**src/rtl/hazard_stall_controller_if.sv**
```systemverilog
// Pipeline-side signal bundle for the hazard/stall controller.
// Statistics outputs exist only when HAZ_STATS_EN is defined.
interface hazard_stall_controller_if #(
  parameter int unsigned REG_W  = 5,
  parameter int unsigned STAT_W = 32
);
  logic             ID_EX_MemRead;
  logic             ID_EX_RegWrite;
  logic [REG_W-1:0] ID_EX_RegisterRd;
  logic             EX_MEM_MemRead;
  logic             EX_MEM_MemWrite;
  logic [REG_W-1:0] EX_MEM_RegisterRd;
  logic [REG_W-1:0] IF_ID_RegisterRs;
  logic [REG_W-1:0] IF_ID_RegisterRt;
  logic             IF_ID_UsesRt;
  logic             IF_ID_Branch;
  logic             branch_taken;
  logic             jump;
  logic             dmem_ack;
  logic             pc_write;
  logic             if_id_write;
  logic             id_ex_bubble;
  logic             if_id_flush;
  logic             pipe_freeze;
`ifdef HAZ_STATS_EN
  logic [STAT_W-1:0] stat_stall;
  logic [STAT_W-1:0] stat_flush;
  logic [STAT_W-1:0] stat_freeze;
`endif

  modport master (
    output ID_EX_MemRead, ID_EX_RegWrite, ID_EX_RegisterRd,
    output EX_MEM_MemRead, EX_MEM_MemWrite, EX_MEM_RegisterRd,
    output IF_ID_RegisterRs, IF_ID_RegisterRt, IF_ID_UsesRt, IF_ID_Branch,
    output branch_taken, jump, dmem_ack,
    input  pc_write, if_id_write, id_ex_bubble, if_id_flush, pipe_freeze
`ifdef HAZ_STATS_EN
    , input stat_stall, stat_flush, stat_freeze
`endif
  );

  modport slave (
    input  ID_EX_MemRead, ID_EX_RegWrite, ID_EX_RegisterRd,
    input  EX_MEM_MemRead, EX_MEM_MemWrite, EX_MEM_RegisterRd,
    input  IF_ID_RegisterRs, IF_ID_RegisterRt, IF_ID_UsesRt, IF_ID_Branch,
    input  branch_taken, jump, dmem_ack,
    output pc_write, if_id_write, id_ex_bubble, if_id_flush, pipe_freeze
`ifdef HAZ_STATS_EN
    , output stat_stall, stat_flush, stat_freeze
`endif
  );
endinterface

```
**src/rtl/hazard_stall_controller.sv**
```systemverilog
// Stall/flush/freeze sequencer for the 5-stage MIPS pipeline (ID stage).
// Optional saturating event counters are enabled with HAZ_STATS_EN.
module hazard_stall_controller #(
  parameter int unsigned REG_W  = 5,
  parameter int unsigned STAT_W = 32
) (
  input logic                     clk,
  input logic                     rst_n,
  hazard_stall_controller_if.slave bus
);

  typedef enum logic [1:0] {StRun, StHold, StFreeze} state_e;

  state_e     state_q, saved_q, eff_state;
  logic [1:0] stall_cnt_q;
  logic [1:0] stall_load;
  logic       mem_busy, ex_match, mem_match;
  logic       haz_lu, haz_ba, haz_bl, haz_bm, hazard;
  logic       stall, flush;

  function automatic logic dest_match(input logic [REG_W-1:0] d,
                                      input logic [REG_W-1:0] rs,
                                      input logic [REG_W-1:0] rt,
                                      input logic             uses_rt);
    return (d != '0) && ((d == rs) || (uses_rt && (d == rt)));
  endfunction

  always_comb begin
    mem_busy  = (bus.EX_MEM_MemRead | bus.EX_MEM_MemWrite) & ~bus.dmem_ack;
    ex_match  = dest_match(bus.ID_EX_RegisterRd, bus.IF_ID_RegisterRs,
                           bus.IF_ID_RegisterRt, bus.IF_ID_UsesRt);
    mem_match = dest_match(bus.EX_MEM_RegisterRd, bus.IF_ID_RegisterRs,
                           bus.IF_ID_RegisterRt, bus.IF_ID_UsesRt);
    haz_lu = bus.ID_EX_MemRead & ex_match & ~bus.IF_ID_Branch;
    haz_ba = bus.IF_ID_Branch & bus.ID_EX_RegWrite & ~bus.ID_EX_MemRead & ex_match;
    haz_bl = bus.IF_ID_Branch & bus.ID_EX_MemRead & ex_match;
    haz_bm = bus.IF_ID_Branch & bus.EX_MEM_MemRead & mem_match;
    hazard = haz_lu | haz_ba | haz_bl | haz_bm;
    // Remaining stall cycles after this one; only branch-after-load needs two.
    stall_load = haz_bl ? 2'd1 : 2'd0;
  end

  // The ack cycle of a freeze behaves like the state that was interrupted.
  always_comb begin
    eff_state = (state_q == StFreeze) ? saved_q : state_q;
  end

  always_comb begin
    stall = ~mem_busy & ((eff_state == StHold) | ((eff_state == StRun) & hazard));
    flush = ~mem_busy & (eff_state == StRun) & ~hazard &
            ((bus.IF_ID_Branch & bus.branch_taken) | bus.jump);
    bus.pipe_freeze  = mem_busy;
    bus.pc_write     = ~mem_busy & ~stall;
    bus.if_id_write  = ~mem_busy & ~stall;
    bus.id_ex_bubble = stall;
    bus.if_id_flush  = flush;
  end

  always_ff @(posedge clk or negedge rst_n) begin
    if (!rst_n) begin
      state_q     <= StRun;
      saved_q     <= StRun;
      stall_cnt_q <= 2'd0;
    end else if (mem_busy) begin
      state_q <= StFreeze;
      saved_q <= eff_state;
    end else begin
      case (eff_state)
        StHold: begin
          if (stall_cnt_q <= 2'd1) begin
            stall_cnt_q <= 2'd0;
            state_q     <= StRun;
          end else begin
            stall_cnt_q <= stall_cnt_q - 2'd1;
            state_q     <= StHold;
          end
        end
        default: begin
          if (hazard) begin
            stall_cnt_q <= stall_load;
            state_q     <= (stall_load != 2'd0) ? StHold : StRun;
          end else begin
            state_q <= StRun;
          end
        end
      endcase
    end
  end

`ifdef HAZ_STATS_EN
  logic [STAT_W-1:0] stat_stall_q, stat_flush_q, stat_freeze_q;

  always_ff @(posedge clk or negedge rst_n) begin
    if (!rst_n) begin
      stat_stall_q  <= '0;
      stat_flush_q  <= '0;
      stat_freeze_q <= '0;
    end else begin
      if (stall && !(&stat_stall_q))     stat_stall_q  <= stat_stall_q + STAT_W'(1);
      if (flush && !(&stat_flush_q))     stat_flush_q  <= stat_flush_q + STAT_W'(1);
      if (mem_busy && !(&stat_freeze_q)) stat_freeze_q <= stat_freeze_q + STAT_W'(1);
    end
  end

  always_comb begin
    bus.stat_stall  = stat_stall_q;
    bus.stat_flush  = stat_flush_q;
    bus.stat_freeze = stat_freeze_q;
  end
`endif

endmodule
```
**src/flat_wrapper.sv**
```systemverilog
// flat-port wrapper written by rule: the top's interface ports become plain ports
module hazard_stall_controller_flat 
#(
  parameter int unsigned REG_W  = 5,
  parameter int unsigned STAT_W = 32
)
  (clk, rst_n, bus_ID_EX_MemRead, bus_ID_EX_RegWrite, bus_ID_EX_RegisterRd, bus_EX_MEM_MemRead, bus_EX_MEM_MemWrite, bus_EX_MEM_RegisterRd, bus_IF_ID_RegisterRs, bus_IF_ID_RegisterRt, bus_IF_ID_UsesRt, bus_IF_ID_Branch, bus_branch_taken, bus_jump, bus_dmem_ack, bus_pc_write, bus_if_id_write, bus_id_ex_bubble, bus_if_id_flush, bus_pipe_freeze);
  hazard_stall_controller_if #(.REG_W(REG_W), .STAT_W(STAT_W)) bus_i ();
  input logic clk;
  input logic rst_n;
  input wire logic [$bits(bus_i.ID_EX_MemRead)-1:0] bus_ID_EX_MemRead;
  input wire logic [$bits(bus_i.ID_EX_RegWrite)-1:0] bus_ID_EX_RegWrite;
  input wire logic [$bits(bus_i.ID_EX_RegisterRd)-1:0] bus_ID_EX_RegisterRd;
  input wire logic [$bits(bus_i.EX_MEM_MemRead)-1:0] bus_EX_MEM_MemRead;
  input wire logic [$bits(bus_i.EX_MEM_MemWrite)-1:0] bus_EX_MEM_MemWrite;
  input wire logic [$bits(bus_i.EX_MEM_RegisterRd)-1:0] bus_EX_MEM_RegisterRd;
  input wire logic [$bits(bus_i.IF_ID_RegisterRs)-1:0] bus_IF_ID_RegisterRs;
  input wire logic [$bits(bus_i.IF_ID_RegisterRt)-1:0] bus_IF_ID_RegisterRt;
  input wire logic [$bits(bus_i.IF_ID_UsesRt)-1:0] bus_IF_ID_UsesRt;
  input wire logic [$bits(bus_i.IF_ID_Branch)-1:0] bus_IF_ID_Branch;
  input wire logic [$bits(bus_i.branch_taken)-1:0] bus_branch_taken;
  input wire logic [$bits(bus_i.jump)-1:0] bus_jump;
  input wire logic [$bits(bus_i.dmem_ack)-1:0] bus_dmem_ack;
  output wire logic [$bits(bus_i.pc_write)-1:0] bus_pc_write;
  output wire logic [$bits(bus_i.if_id_write)-1:0] bus_if_id_write;
  output wire logic [$bits(bus_i.id_ex_bubble)-1:0] bus_id_ex_bubble;
  output wire logic [$bits(bus_i.if_id_flush)-1:0] bus_if_id_flush;
  output wire logic [$bits(bus_i.pipe_freeze)-1:0] bus_pipe_freeze;
  assign bus_i.ID_EX_MemRead = bus_ID_EX_MemRead;
  assign bus_i.ID_EX_RegWrite = bus_ID_EX_RegWrite;
  assign bus_i.ID_EX_RegisterRd = bus_ID_EX_RegisterRd;
  assign bus_i.EX_MEM_MemRead = bus_EX_MEM_MemRead;
  assign bus_i.EX_MEM_MemWrite = bus_EX_MEM_MemWrite;
  assign bus_i.EX_MEM_RegisterRd = bus_EX_MEM_RegisterRd;
  assign bus_i.IF_ID_RegisterRs = bus_IF_ID_RegisterRs;
  assign bus_i.IF_ID_RegisterRt = bus_IF_ID_RegisterRt;
  assign bus_i.IF_ID_UsesRt = bus_IF_ID_UsesRt;
  assign bus_i.IF_ID_Branch = bus_IF_ID_Branch;
  assign bus_i.branch_taken = bus_branch_taken;
  assign bus_i.jump = bus_jump;
  assign bus_i.dmem_ack = bus_dmem_ack;
  assign bus_pc_write = bus_i.pc_write;
  assign bus_if_id_write = bus_i.if_id_write;
  assign bus_id_ex_bubble = bus_i.id_ex_bubble;
  assign bus_if_id_flush = bus_i.if_id_flush;
  assign bus_pipe_freeze = bus_i.pipe_freeze;
  hazard_stall_controller #(.REG_W(REG_W), .STAT_W(STAT_W)) u_core (.clk(clk), .rst_n(rst_n), .bus(bus_i));
endmodule
```
**config.mk**
```make
export PLATFORM = ihp-sg13g2
export DESIGN_NAME = hazard_stall_controller_flat
export DESIGN_NICKNAME = d
export VERILOG_FILES = /design/src/rtl/hazard_stall_controller_if.sv /design/src/rtl/hazard_stall_controller.sv /design/src/flat_wrapper.sv
export SDC_FILE = /design/constraint.sdc
export NUM_CORES = 1
export LEC_CHECK = 0
export ABC_AREA = 0
export BUFFER_PORTS_ARGS = -buffer_cell sg13g2_buf_2
export CORE_AREA = 17 17 80 83
export CTS_BUF_LIST = sg13g2_buf_4 sg13g2_buf_8
export DETAILED_ROUTE_END_ITERATION = 10
export DIE_AREA = 0 0 97 100
export SKIP_CTS_REPAIR_TIMING = 1
export SKIP_LAST_GASP = 1
export SLEW_MARGIN = 20
export SYNTH_ARGS = -nofsm -noshare
export SYNTH_HDL_FRONTEND = slang
export SYNTH_SLANG_ARGS = --single-unit
```
**constraint.sdc**
```tcl
create_clock -name clk -period 1.5 [get_ports clk]
set_input_delay 0.3 -clock clk [delete_from_list [all_inputs] [get_ports clk]]
set_output_delay 0.3 -clock clk [all_outputs]
set_load 0.05 [all_outputs]
```
After elaboration in Yosys (flattened, before gate mapping)

Cells that the tools add are included.
Widths: inputs -> output; s select.

Bitwise operators: 29
Div/mod/pow operators: 0
$add $sub $neg: 1
Shift-type cells: 0
Multiply operators: 0
Mux-type cells: 10
Equal/unequal tests: 6
Reductions and logical operators: 12
Magnitude comparators: 1

Operators by type and width:

| kind                | number |
|---|---|
| $eq 5x5->1          | 4 |
| $and 1x1->1         | 17 |
| $mux 2              | 7 |
| $reduce_bool 5->1   | 2 |
| $not 1->1           | 6 |
| $or 1x1->1          | 6 |
| $logic_and 1x1->1   | 4 |
| $reduce_bool 2->1   | 2 |
| $mux 1              | 3 |
| $eq 2x1->1 const B  | 1 |
| $eq 2x2->1 const B  | 1 |
| $le 2x1->1 const B  | 1 |
| $logic_not 2->1     | 1 |
| $logic_or 1x1->1    | 2 |
| $reduce_and 2->1    | 1 |
| $sub 2x1->2 const B | 1 |

Output and inout bits: 5
Memory bits (writable): 0
Register bits after elaboration: 6
Bits in latches: 0
Memory bits (read-only): 0
Memories kept: 0
Input bits: 31

Depth between registers and ports, before layout

Gate-level depths: netlist of the first run.

Depth after elaboration: 14
Gate-level depth with buffers: 7
Depth with buffers taken out: 6

Worst setup path before layout of the first run

No wires, ideal clock.

Kind: in2out
From: in bus_ID_EX_RegisterRd[2]
To: out bus_pc_write
Stages: 6
Setup slack: -0.285 ns
Path buffers: 1
Arrival time: 1.485 ns
Required time: 1.200 ns
Cell sequence: nor4_1 -> nor2b_1 -> nor2_1 -> a21o_1 -> o21ai_1 -> buf_1

Word-level cells in the longest chain between the ends: 14

Ends and longest elaborated chain:

| what                       | RTL line                      | RTL |
|---|---|---|
| start, declared            | flat_wrapper.sv:13            | `input wire logic [$bits(bus_i.ID_EX_RegisterRd)-1:0] bus_ID_EX_RegisterRd;` |
| $eq 5x5->1                 | hazard_stall_controller.sv:25 | `return (d != '0) && ((d == rs) \|\| (uses_rt && (d == rt)));` |
| $logic_and 1x1->1          | hazard_stall_controller.sv:25 |  |
| $logic_or 1x1->1           | hazard_stall_controller.sv:25 |  |
| $logic_and 1x1->1 *        | hazard_stall_controller.sv:25 |  |
| $and 1x1->1 (2 in series)  | hazard_stall_controller.sv:34 | `haz_lu = bus.ID_EX_MemRead & ex_match & ~bus.IF_ID_Branch;` |
| $or 1x1->1                 | hazard_stall_controller.sv:38 | `hazard = haz_lu \| haz_ba \| haz_bl \| haz_bm;` |
| $or 1x1->1 * (2 in series) | hazard_stall_controller.sv:38 |  |
| $and 1x1->1 *              | hazard_stall_controller.sv:49 | `stall = ~mem_busy & ((eff_state == StHold) \| ((eff_state == StRun) & hazard));` |
| $or 1x1->1 *               | hazard_stall_controller.sv:49 |  |
| $and 1x1->1 *              | hazard_stall_controller.sv:49 |  |
| $not 1->1 *                | n/a                           |  |
| $and 1x1->1 *              | n/a                           |  |
| end, declared              | flat_wrapper.sv:24            | `output wire logic [$bits(bus_i.pc_write)-1:0] bus_pc_write;` |

Every way passes the cells marked *; elsewhere a longest branch is shown, timed or not.

Worst setup path in the final report of the first run

From: in bus_EX_MEM_RegisterRd[4]
To: out bus_if_id_flush

Word-level cells in the longest chain between the ends: 9

Ends and longest elaborated chain:

| what                        | RTL line                      | RTL |
|---|---|---|
| start, declared             | flat_wrapper.sv:16            | `input wire logic [$bits(bus_i.EX_MEM_RegisterRd)-1:0] bus_EX_MEM_RegisterRd;` |
| $eq 5x5->1                  | hazard_stall_controller.sv:25 |  |
| $logic_and 1x1->1           | hazard_stall_controller.sv:25 |  |
| $logic_or 1x1->1            | hazard_stall_controller.sv:25 |  |
| $logic_and 1x1->1 *         | hazard_stall_controller.sv:25 |  |
| $and 1x1->1 *               | hazard_stall_controller.sv:37 | `haz_bm = bus.IF_ID_Branch & bus.EX_MEM_MemRead & mem_match;` |
| $or 1x1->1 *                | hazard_stall_controller.sv:38 |  |
| $not 1->1 *                 | hazard_stall_controller.sv:50 | `flush = ~mem_busy & (eff_state == StRun) & ~hazard &` |
| $and 1x1->1 * (2 in series) | hazard_stall_controller.sv:50 |  |
| end, declared               | flat_wrapper.sv:27            | `output wire logic [$bits(bus_i.if_id_flush)-1:0] bus_if_id_flush;` |

Marks and branches as above.

==> results of run 1 <==
## worst max path at each step
stage                       endpoint  slack (ps)  cells after the start
floorplan               bus_pc_write        -250                      6
global placement    bus_id_ex_bubble        -120                      8
detailed placement  bus_id_ex_bubble        -140                      8
CTS                 bus_id_ex_bubble        -140                      8
global route        bus_id_ex_bubble        -260                      8
finish               bus_if_id_flush        -160                     10
## routing by layer
layer / up-vias / routed length, µm / track usage
Metal1: 405 / - / -
Metal2: 340 / 2130 / 0.147
Metal3: 24 / 1080 / 0.0536
Metal4: 0 / 145 / 0
Metal5: - / 0 / 0
## cell families after synthesis
logic type,count (synthesis),synth area share
XOR/XNOR,20,0.260
buffers and inverters,7,0.0390
flip-flops,6,0.263
AND/OR/NAND/NOR,29,0.248
AO/OA/AOI/OAI,20,0.190
## flip-flops by register name, indices dropped and copies added (netlist names)
name	flops
u_core.state_q	2
u_core.stall_cnt_q	2
u_core.saved_q	2
## synthesized netlist by cell type (2+ instances only)
library cell / instances / area share
xor2_1: 16 / 0.21
a21oi_1: 7 / 0.057
nand2_1: 7 / 0.045
dfrbpq_1: 6 / 0.26
o21ai_1: 6 / 0.049
inv_1: 5 / 0.024
nor2_1: 5 / 0.032
a221oi_1: 4 / 0.052
nand3_1: 4 / 0.032
nor4_1: 4 / 0.039
xnor2_1: 4 / 0.052
a21o_1: 2 / 0.023
or2_1: 2 / 0.016
## power groups by stage
stage	logic, µW	clock network [µW]	registers [µW]
3_5_place_dp	141	0	253
4_1_cts	142	110	251
6_report	165	108	251
5_1_grt	180	116	253
2_1_floorplan	77.5	0	250
3_3_place_gp	137	0	252
## final cells by class
class,count,area share
Clock buffer,3,0.0252
Multi-Input combinational cell,69,0.466
Sequential cell,6,0.170
Inverter,5,0.0157
Timing Repair Buffer,53,0.323
## tightest hold or removal path, cell delays in order (launching register included)
cell,delay [ps]
dfrbpq_1,190
inv_1,40
a221oi_1,30
## stage by stage
step / setup WS, ps / hold WS [ps] / total power [µW]
after floorplan: -248 / 260 / 327
after global placement: -123 / 283 / 389
after detailed placement: -139 / 287 / 394
after CTS: -144 / 302 / 503
after global routing: -257 / 321 / 548
final: -161 / 299 / 524
==> summary.txt, run 1 <==
Multi-input logic area: 806 µm²
Filler cell count: 233
DR iter-0 viols: 70
Placed inst area: 0.00153 mm²
Pwr dens: 303 mW/mm²
Reg power frac: 0.479
Hold EP: u_core.stall_cnt_q[1]$_DFFE_PN0P_
Largest stage delay on the critical path: 200 ps
Commonest non-fill, non-tap cell in the layout: buf_2
First-pass iteration count of the detailed router: 4
Post-DRT Antenna Nets: 0
DRC Markers: 0
Max-fanout violation count: 0
Seq cells post-synth: 6
Synth warn: 1
Slew Limit Fails: 0
DP Cell Count: 130
Final setup vio count: 4
Clock-pin transition on the worst setup and hold timing paths: 30 ps
Crit end category: output pin
CTS tree: built
Pin count of the biggest net entering global routing: 8
Worst setup path class: in2out
Logic pwr share: 0.314
Most used DFF post-synth: dfrbpq_1
Reg2reg end: u_core.stall_cnt_q[0]$_DFFE_PN0P_
NetSw: 128 µW
CP Data Arrival Time: 1360 ps
Required @ worst endpoint: 1200 ps
Area delta synth->final: 54.7%
Via density: 5.65
Reg2reg setup slack: 270 ps
First-pass GRT wire length: 4900 µm
Count of cell types in the netlist: 23
Status: finished, violations left
GRT overflow: 0
Tcrit/Tclk final: 1.11
Clk pwr share: 0.207
Clock sink total: 6
Crit. Startpoint: bus_EX_MEM_RegisterRd[4]
Reg-to-Reg Start: u_core.state_q[0]$_DFF_PN0_
CP bufs+invs: 4
FMAX: 602 MHz
Die area: 0.00970 mm²
Worst VDD drop: 2.33 mV
Reg2reg path depth: 5
Nets: 169
Post-Route WL: 3360 µm
Register area: 294 µm²
Routed WL per cell: 24.7 µm
Post-synth net total: 113
Die W: 97 µm
Worst-path maximum fanout: 3
Final setup TNS: -576 ps
Initial Util: 0.296
Leading cell types in the layout, fill and taps excluded: 27 x buf_2, 18 x buf_1, 16 x xor2_1
Share of post-route cells with drive strength above 1: 0.316
Dpl hpwl: 2720 µm
Port bufs: 35
Startpoint Class: primary input
Total number of vias: 769
Crit-path leading delay family: buffers and inverters
HP Start: u_core.stall_cnt_q[1]$_DFFE_PN0P_
Vias in the first global route: 740
Tmin final: 1660 ps
Sw Share: 0.244
Max Root-Sink Buffers: 2
I/O pin total: 36
Violated checks: setup timing
Crit-path cells: buf_8 > xor2_1 > nor4_2 > nand3_1 > a221oi_1 > buf_1 > a21o_1 > buf_1 > nor4_2 > buf_8
Std cell rows: 16
Mean post-synth cell area: 13.6 µm²
Gr usage total: 0.0464
Final worst slack: -161 ps
Max_slew headroom: 0.879
Final Hold Vio Count: 0
Tightest Pin Transition: 304 ps
Setup Skew: 1.25 ps
Gp weighted congestion: 0.436
H-tree Lvls: 1
Number of well taps: 0
CP max stage cell: a221oi_1
TritonCTS buffer count: 3
Post-synthesis sequential area ratio: 0.263
Ant. Diodes: 0
Int Pwr: 396 µW
Mapped Area: 0.00112 mm²
RSZ-0062 raised after global routing: yes
Hold depth: 2
Clock root cell: buf_4
MaxCap Viol Count: 0
Final instance area: 0.00173 mm²
Height of the die: 100 µm
Hold crit path type: reg2reg
Initial antenna violation count: 0
Synthesized instance count: 82
Cell Count, Final, Fillers Out: 136
Core Region: 0.00377 mm²
LEAKAGE: 0.139 µW
Final core occ: 0.458
Clock latency on the worst-skew pair: 160 ps
Power figures use the tool's default switching activity.
==> run 2: changes to the inputs <==
Settings changed: ABC_AREA 0 to 1.
==> summary.txt, run 2 <==
Initial antenna violation count: 0 (unchanged)
Post-DRT Antenna Nets: 0 (unchanged)
Status: finished clean (was finished, violations left)
MaxCap Viol Count: 0 (unchanged)
Multi-input logic area: 833 µm² (was 806 µm²)
Synthesized instance count: 96 (was 82)
Pin count of the biggest net entering global routing: 9 (was 8)
Clock sink total: 6 (unchanged)
Final instance area: 0.00171 mm² (was 0.00173 mm²)
Share of the synthesized area in the top cell type: 0.253 (was 0.263)
Port bufs: 35 (unchanged)
Mapped Area: 0.00116 mm² (was 0.00112 mm²)
Required @ worst endpoint: 1200 ps (about the same)
Post-synthesis sequential area ratio: 0.253 (was 0.263)
GRT overflow: 0 (unchanged)
Die W: 97 µm (unchanged)
Reg-to-Reg Start: u_core.state_q[1]$_DFF_PN0_ (was u_core.state_q[0]$_DFF_PN0_)
Ant. Diodes: 0 (unchanged)
Slew Limit Fails: 0 (unchanged)
Area leader, netlist: dfrbpq_1 (unchanged)
Most used DFF post-synth: dfrbpq_1 (unchanged)
Tightest Pin Transition: 162 ps (was 304 ps)
Largest stage delay on the critical path: 180 ps (was 200 ps)
DR iter-0 viols: 21 (was 70)
Number of well taps: 0 (unchanged)
Clock latency on the worst-skew pair: 160 ps (about the same)
H-tree Lvls: 1 (unchanged)
DP Cell Count: 131 (was 130)
Worst-path maximum fanout: 2 (was 3)
CP Data Arrival Time: 1150 ps (was 1360 ps)
Post-synth net total: 127 (was 113)
Area delta synth->final: 47.4% (was 54.7%)
DRC Markers: 0 (unchanged)
Core Region: 0.00377 mm² (unchanged)
CP max stage cell: nor4_2 (was a221oi_1)
Count of cell types in the netlist: 21 (was 23)
Routed WL per cell: 21.8 µm (was 24.7 µm)
Cell Count, Final, Fillers Out: 136 (unchanged)
Startpoint Class: primary input (unchanged)
Hold crit path type: reg2reg (unchanged)
Std cell rows: 16 (unchanged)
Placed inst area: 0.00150 mm² (was 0.00153 mm²)
Mean post-synth cell area: 12.1 µm² (was 13.6 µm²)
Nets: 169 (unchanged)
Initial Util: 0.308 (was 0.296)
Total number of vias: 697 (was 769)
Worst setup path class: in2out (unchanged)
Clock-pin transition on the worst setup and hold timing paths: 30 ps (about the same)
Height of the die: 100 µm (unchanged)
Crit. Startpoint: bus_IF_ID_RegisterRs[2] (was bus_EX_MEM_RegisterRd[4])
Overall Power: 523 µW (was 524 µW)
First-pass iteration count of the detailed router: 4 (unchanged)
Via density: 5.13 (was 5.65)
Crit-path cells: buf_2 > xnor2_1 > nand2_1 > nor2b_2 > nand2_2 > nand2_2 > nand3_1 > buf_1 > nand2_2 > nor4_2 > buf_8 (was buf_8 > xor2_1 > nor4_2 > nand3_1 > a221oi_1 > buf_1 > a21o_1 > buf_1 > nor4_2 > buf_8)
Tcrit/Tclk final: 0.969 (was 1.11)
Pwr dens: 305 mW/mm² (was 303 mW/mm²)
Gr usage total: 0.0426 (was 0.0464)
Register area: 294 µm² (unchanged)
Final Hold Vio Count: 0 (unchanged)
Reg2reg setup slack: 500 ps (was 270 ps)
Max Root-Sink Buffers: 2 (unchanged)
Tmin final: 1450 ps (was 1660 ps)
Share of post-route cells with drive strength above 1: 0.426 (was 0.316)
Leading cell types in the layout, fill and taps excluded: 27 x buf_2, 16 x nand2_1, 11 x xnor2_1 (was 27 x buf_2, 18 x buf_1, 16 x xor2_1)
Final setup TNS: 0 ps (was -576 ps)
HP Start: u_core.stall_cnt_q[0]$_DFFE_PN0P_ (was u_core.stall_cnt_q[1]$_DFFE_PN0P_)
Dpl hpwl: 2460 µm (was 2720 µm)
Final setup vio count: 0 (was 4)
I/O pin total: 36 (unchanged)
Hold EP: u_core.stall_cnt_q[0]$_DFFE_PN0P_ (was u_core.stall_cnt_q[1]$_DFFE_PN0P_)
Filler cell count: 235 (was 233)
RSZ-0062 raised after global routing: yes (unchanged)
TritonCTS buffer count: 3 (unchanged)
Commonest non-fill, non-tap cell in the layout: buf_2 (unchanged)
Leading post-synthesis cells by cell area: dfrbpq_1 25%, xnor2_1 14%, nand2_1 11%, xor2_1 7.5%, nor2_1 6.2% (was dfrbpq_1 26%, xor2_1 21%, a21oi_1 5.7%, a221oi_1 5.2%, xnor2_1 5.2%)
Biggest regs: u_core.saved_q x2, u_core.stall_cnt_q x2, u_core.state_q x2 (unchanged)
Synth cell count leaders: 17 x nand2_1, 11 x xnor2_1, 10 x nor2_1 (was 16 x xor2_1, 7 x a21oi_1, 7 x nand2_1)
Worst VDD drop: 1.55 mV (was 2.33 mV)
Count leader, synth: nand2_1 (was xor2_1)
CTS tree: built (unchanged)
Setup Skew: 1.06 ps (was 1.25 ps)
Gp weighted congestion: 0.460 (was 0.436)
Synth warn: 1 (unchanged)
Max_slew headroom: 0.935 (was 0.879)
First-pass GRT wire length: 4510 µm (was 4900 µm)
LEAKAGE: 0.141 µW (was 0.139 µW)
Die area: 0.00970 mm² (unchanged)
Most used cell, CP: nand2_2
Hold depth: 2 (unchanged)
Post-Route WL: 2960 µm (was 3360 µm)
Clock root cell: buf_4 (unchanged)
Reg2reg end: u_core.stall_cnt_q[0]$_DFFE_PN0P_ (unchanged)
Crit end category: output pin (unchanged)
Seq cells post-synth: 6 (unchanged)
FMAX: 688 MHz (was 602 MHz)
Vias in the first global route: 741 (was 740)
Max-fanout violation count: 0 (unchanged)
Reg2reg path depth: 9 (was 5)
[run 2: cell types whose count changed in the layout (fill, tap and decap cells not counted), moves of 3 or more]
cell,before,now
xnor2_1,4,11
buf_1,18,3
nand2_2,0,7
o21ai_1,6,2
a21oi_2,0,4
nor2_1,4,9
nand2_1,7,16
nor2_2,1,4
inv_1,5,9
xor2_1,16,6
a221oi_1,4,0
[run 2: where the power goes]
group	switching, µW	total (µW)	internal (µW)
clock	36.4	109	72.7
combinational	90.3	178	87.8
sequential	5.30	235	230
[run 2: worst max-delay path by stage]
stage,to,slack [ps],depth (start not counted)
final,bus_if_id_flush,50,11
after global routing,bus_id_ex_bubble,-50,11
after CTS,bus_id_ex_bubble,8,11
after detailed placement,bus_id_ex_bubble,10,11
after global placement,bus_pc_write,50,7
after floorplan,bus_pc_write,40,6
[run 2: area by class of cell]
| cell class | count | share of cell area |
|---|---|---|
| Clock buffer | 3 | 0.0254 |
| Inverter | 11 | 0.0370 |
| Multi-Input combinational cell | 78 | 0.486 |
| Sequential cell | 6 | 0.171 |
| Timing Repair Buffer | 38 | 0.280 |
[run 2: stage by stage]
| stage | setup WS (ps) | util | hold slack (ps) |
|---|---|---|---|
| after detailed placement | 12.2 | 0.397 | 297 |
| after floorplan | 44.3 | - | 276 |
| final | 46.4 | 0.454 | 303 |
| after global placement | 53.3 | 0.397 | 296 |
| after CTS | 8.12 | 0.408 | 305 |
| after global routing | -49.1 | 0.454 | 324 |
[run 2: critical path: cells and delay by family]
| family | cells | cell delay (ps) |
|---|---|---|
| simple gates | 7 | 450 |
| buf+inv | 3 | 300 |
| xor+xnor | 1 | 110 |
[run 2: cells by family (layout without fill, tap and decap cells)]
family | Yosys count | after routing | share of synthesized area
compound gates | 11 | 11 | 0.0998
xor+xnor | 17 | 17 | 0.212
buf+inv | 12 | 52 | 0.0608
flops | 6 | 6 | 0.253
simple gates | 50 | 50 | 0.374
[run 2: per-layer routing]
metal,global-route usage,up-vias,wire [µm]
Metal5,0,-,0
Metal1,-,390,-
Metal3,0.0600,8,1120
Metal2,0.119,299,1800
Metal4,0,0,39
==> run 3: changes to the inputs <==
Settings changed: ABC_AREA 1 to unset, MAX_ROUTING_LAYER set to Metal4.
==> summary.txt, run 3 (same netlist as run 1, synthesis figures left out) <==
CP max stage cell: a221oi_1 (was nor4_2)
DR iter-0 viols: 79 (was 21)
Worst VDD drop: 2.33 mV (was 1.55 mV)
Post-Route WL: 3350 µm (was 2960 µm)
Final instance area: 0.00173 mm² (was 0.00171 mm²)
CP Data Arrival Time: 1360 ps (was 1150 ps)
Tmin final: 1660 ps (was 1450 ps)
Port bufs: 35 (unchanged)
Biggest regs: u_core.saved_q x2, u_core.stall_cnt_q x2, u_core.state_q x2 (unchanged)
Clock sink total: 6 (unchanged)
First-pass iteration count of the detailed router: 4 (unchanged)
Setup Skew: 1.25 ps (was 1.06 ps)
H-tree Lvls: 1 (unchanged)
CTS tree: built (unchanged)
Vias in the first global route: 745 (was 741)
Final worst slack: -159 ps (was 46.4 ps)
Overall Power: 524 µW (was 523 µW)
Pwr dens: 303 mW/mm² (was 305 mW/mm²)
Pin count of the biggest net entering global routing: 8 (was 9)
Crit-path cells: buf_8 > xor2_1 > nor4_2 > nand3_1 > a221oi_1 > buf_1 > a21o_1 > buf_1 > nor4_2 > buf_8 (was buf_2 > xnor2_1 > nand2_1 > nor2b_2 > nand2_2 > nand2_2 > nand3_1 > buf_1 > nand2_2 > nor4_2 > buf_8)
Pre-CTS setup slack: -139 ps (was 12.2 ps)
Commonest non-fill, non-tap cell in the layout: buf_2 (unchanged)
Reg2reg path depth: 5 (was 9)
Share of post-route cells with drive strength above 1: 0.316 (was 0.426)
Clock latency on the worst-skew pair: 160 ps (about the same)
Hold EP: u_core.stall_cnt_q[1]$_DFFE_PN0P_ (was u_core.stall_cnt_q[0]$_DFFE_PN0P_)
First-pass GRT wire length: 4920 µm (was 4510 µm)
I/O pin total: 36 (unchanged)
Gp weighted congestion: 0.533 (was 0.460)
Final setup TNS: -570 ps (was 0 ps)
Filler cell count: 233 (was 235)
Worst setup path class: in2out (unchanged)
Post-DRT Antenna Nets: 0 (unchanged)
GRT overflow: 0 (unchanged)
Required @ worst endpoint: 1200 ps (about the same)
Initial Util: 0.296 (was 0.308)
Height of the die: 100 µm (unchanged)
Max_slew headroom: 0.880 (was 0.935)
DRC Markers: 0 (unchanged)
Final Hold Vio Count: 0 (unchanged)
Die area: 0.00970 mm² (unchanged)
TritonCTS buffer count: 3 (unchanged)
Routed WL per cell: 24.6 µm (was 21.8 µm)
Startpoint Class: primary input (unchanged)
FMAX: 603 MHz (was 688 MHz)
Max Root-Sink Buffers: 2 (unchanged)
MaxCap Viol Count: 0 (unchanged)
Core Region: 0.00377 mm² (unchanged)
Dpl hpwl: 2720 µm (was 2460 µm)
Clock-pin transition on the worst setup and hold timing paths: 30 ps (about the same)
Tcrit/Tclk final: 1.11 (was 0.969)
Leading cell types in the layout, fill and taps excluded: 27 x buf_2, 18 x buf_1, 16 x xor2_1 (was 27 x buf_2, 16 x nand2_1, 11 x xnor2_1)
Crit-path leading delay family: buffers and inverters (was simple AND/OR/NAND/NOR gates)
LEAKAGE: 0.139 µW (was 0.141 µW)
Ant. Diodes: 0 (unchanged)
Crit. Startpoint: bus_EX_MEM_RegisterRd[4] (was bus_IF_ID_RegisterRs[2])
Violated checks: setup timing
Status: finished, violations left (was finished clean)
Hold WS: 299 ps (was 303 ps)
Crit end category: output pin (unchanged)
Gr usage total: 0.0653 (was 0.0426)
Number of well taps: 0 (unchanged)
RSZ-0062 raised after global routing: yes (unchanged)
Worst-path maximum fanout: 3 (was 2)
Std cell rows: 16 (unchanged)
Total number of vias: 774 (was 697)
CP bufs+invs: 4 (was 3)
Nets: 169 (unchanged)
Clock root cell: buf_4 (unchanged)
Reg-to-Reg Start: u_core.state_q[0]$_DFF_PN0_ (was u_core.state_q[1]$_DFF_PN0_)
Slew Limit Fails: 0 (unchanged)
Hold depth: 2 (unchanged)
Max-fanout violation count: 0 (unchanged)
Area delta synth->final: 54.7% (was 47.4%)
Placed inst area: 0.00153 mm² (was 0.00150 mm²)
Reg2reg setup slack: 270 ps (was 500 ps)
Via density: 5.69 (was 5.13)
Largest stage delay on the critical path: 200 ps (was 180 ps)
Initial antenna violation count: 0 (unchanged)
Die W: 97 µm (unchanged)
Tightest Pin Transition: 302 ps (was 162 ps)
Reg2reg end: u_core.stall_cnt_q[0]$_DFFE_PN0P_ (unchanged)
HP Start: u_core.stall_cnt_q[1]$_DFFE_PN0P_ (was u_core.stall_cnt_q[0]$_DFFE_PN0P_)
Hold crit path type: reg2reg (unchanged)
Final setup vio count: 4 (was 0)
==> run 3: cell count changes in the layout (fill, tap and decap cells not counted), sizes merged, moves of 4 or more <==
| cell | change |
|---|---|
| o21ai | +4 |
| nor2 | -8 |
| xor2 | +10 |
| buf | +15 |
| a221oi | +4 |
| inv | -6 |
| nand2 | -16 |
| xnor2 | -7 |
==> run 3: worst max-delay path by stage <==
stage | cells past startpoint | to
after floorplan | 6 | bus_pc_write
after global placement | 8 | bus_id_ex_bubble
after detailed placement | 8 | bus_id_ex_bubble
after CTS | 8 | bus_id_ex_bubble
after global routing | 8 | bus_id_ex_bubble
final | 10 | bus_if_id_flush
==> run 3: final cells by class <==
type | instances | area [µm²] | area share
Clock buffer | 3 | 43.5 | 0.0252
Inverter | 5 | 27.2 | 0.0157
Multi-Input combinational cell | 69 | 806 | 0.466
Sequential cell | 6 | 294 | 0.170
Timing Repair Buffer | 53 | 559 | 0.323
==> run 3: routing by layer <==
layer	wire (µm)	up-vias	global-route usage
Metal1	-	405	-
Metal2	2130	345	0.147
Metal3	1080	24	0.0536
Metal4	145	0	0
Metal5	0	-	-
==> run 3: worst reg2reg max path: stages, from the launching register on <==
cell and delay [ps]:
dfrbpq_1 240, or2_1 130, o21ai_1 170, or4_1 250, and3_1 110, a221oi_1 180
==> run 3: through the flow <==
step,cells,util
floorplan,82,-
global placement,130,0.405
detailed placement,130,0.405
CTS,133,0.416
global route,136,0.458
finish,136,0.458
==> run 3: report_power, final <==
part,switching [µW],internal (µW),total [µW]
registers,10.3,241,251
logic,81.9,82.8,165
clock network,35.5,72.7,108
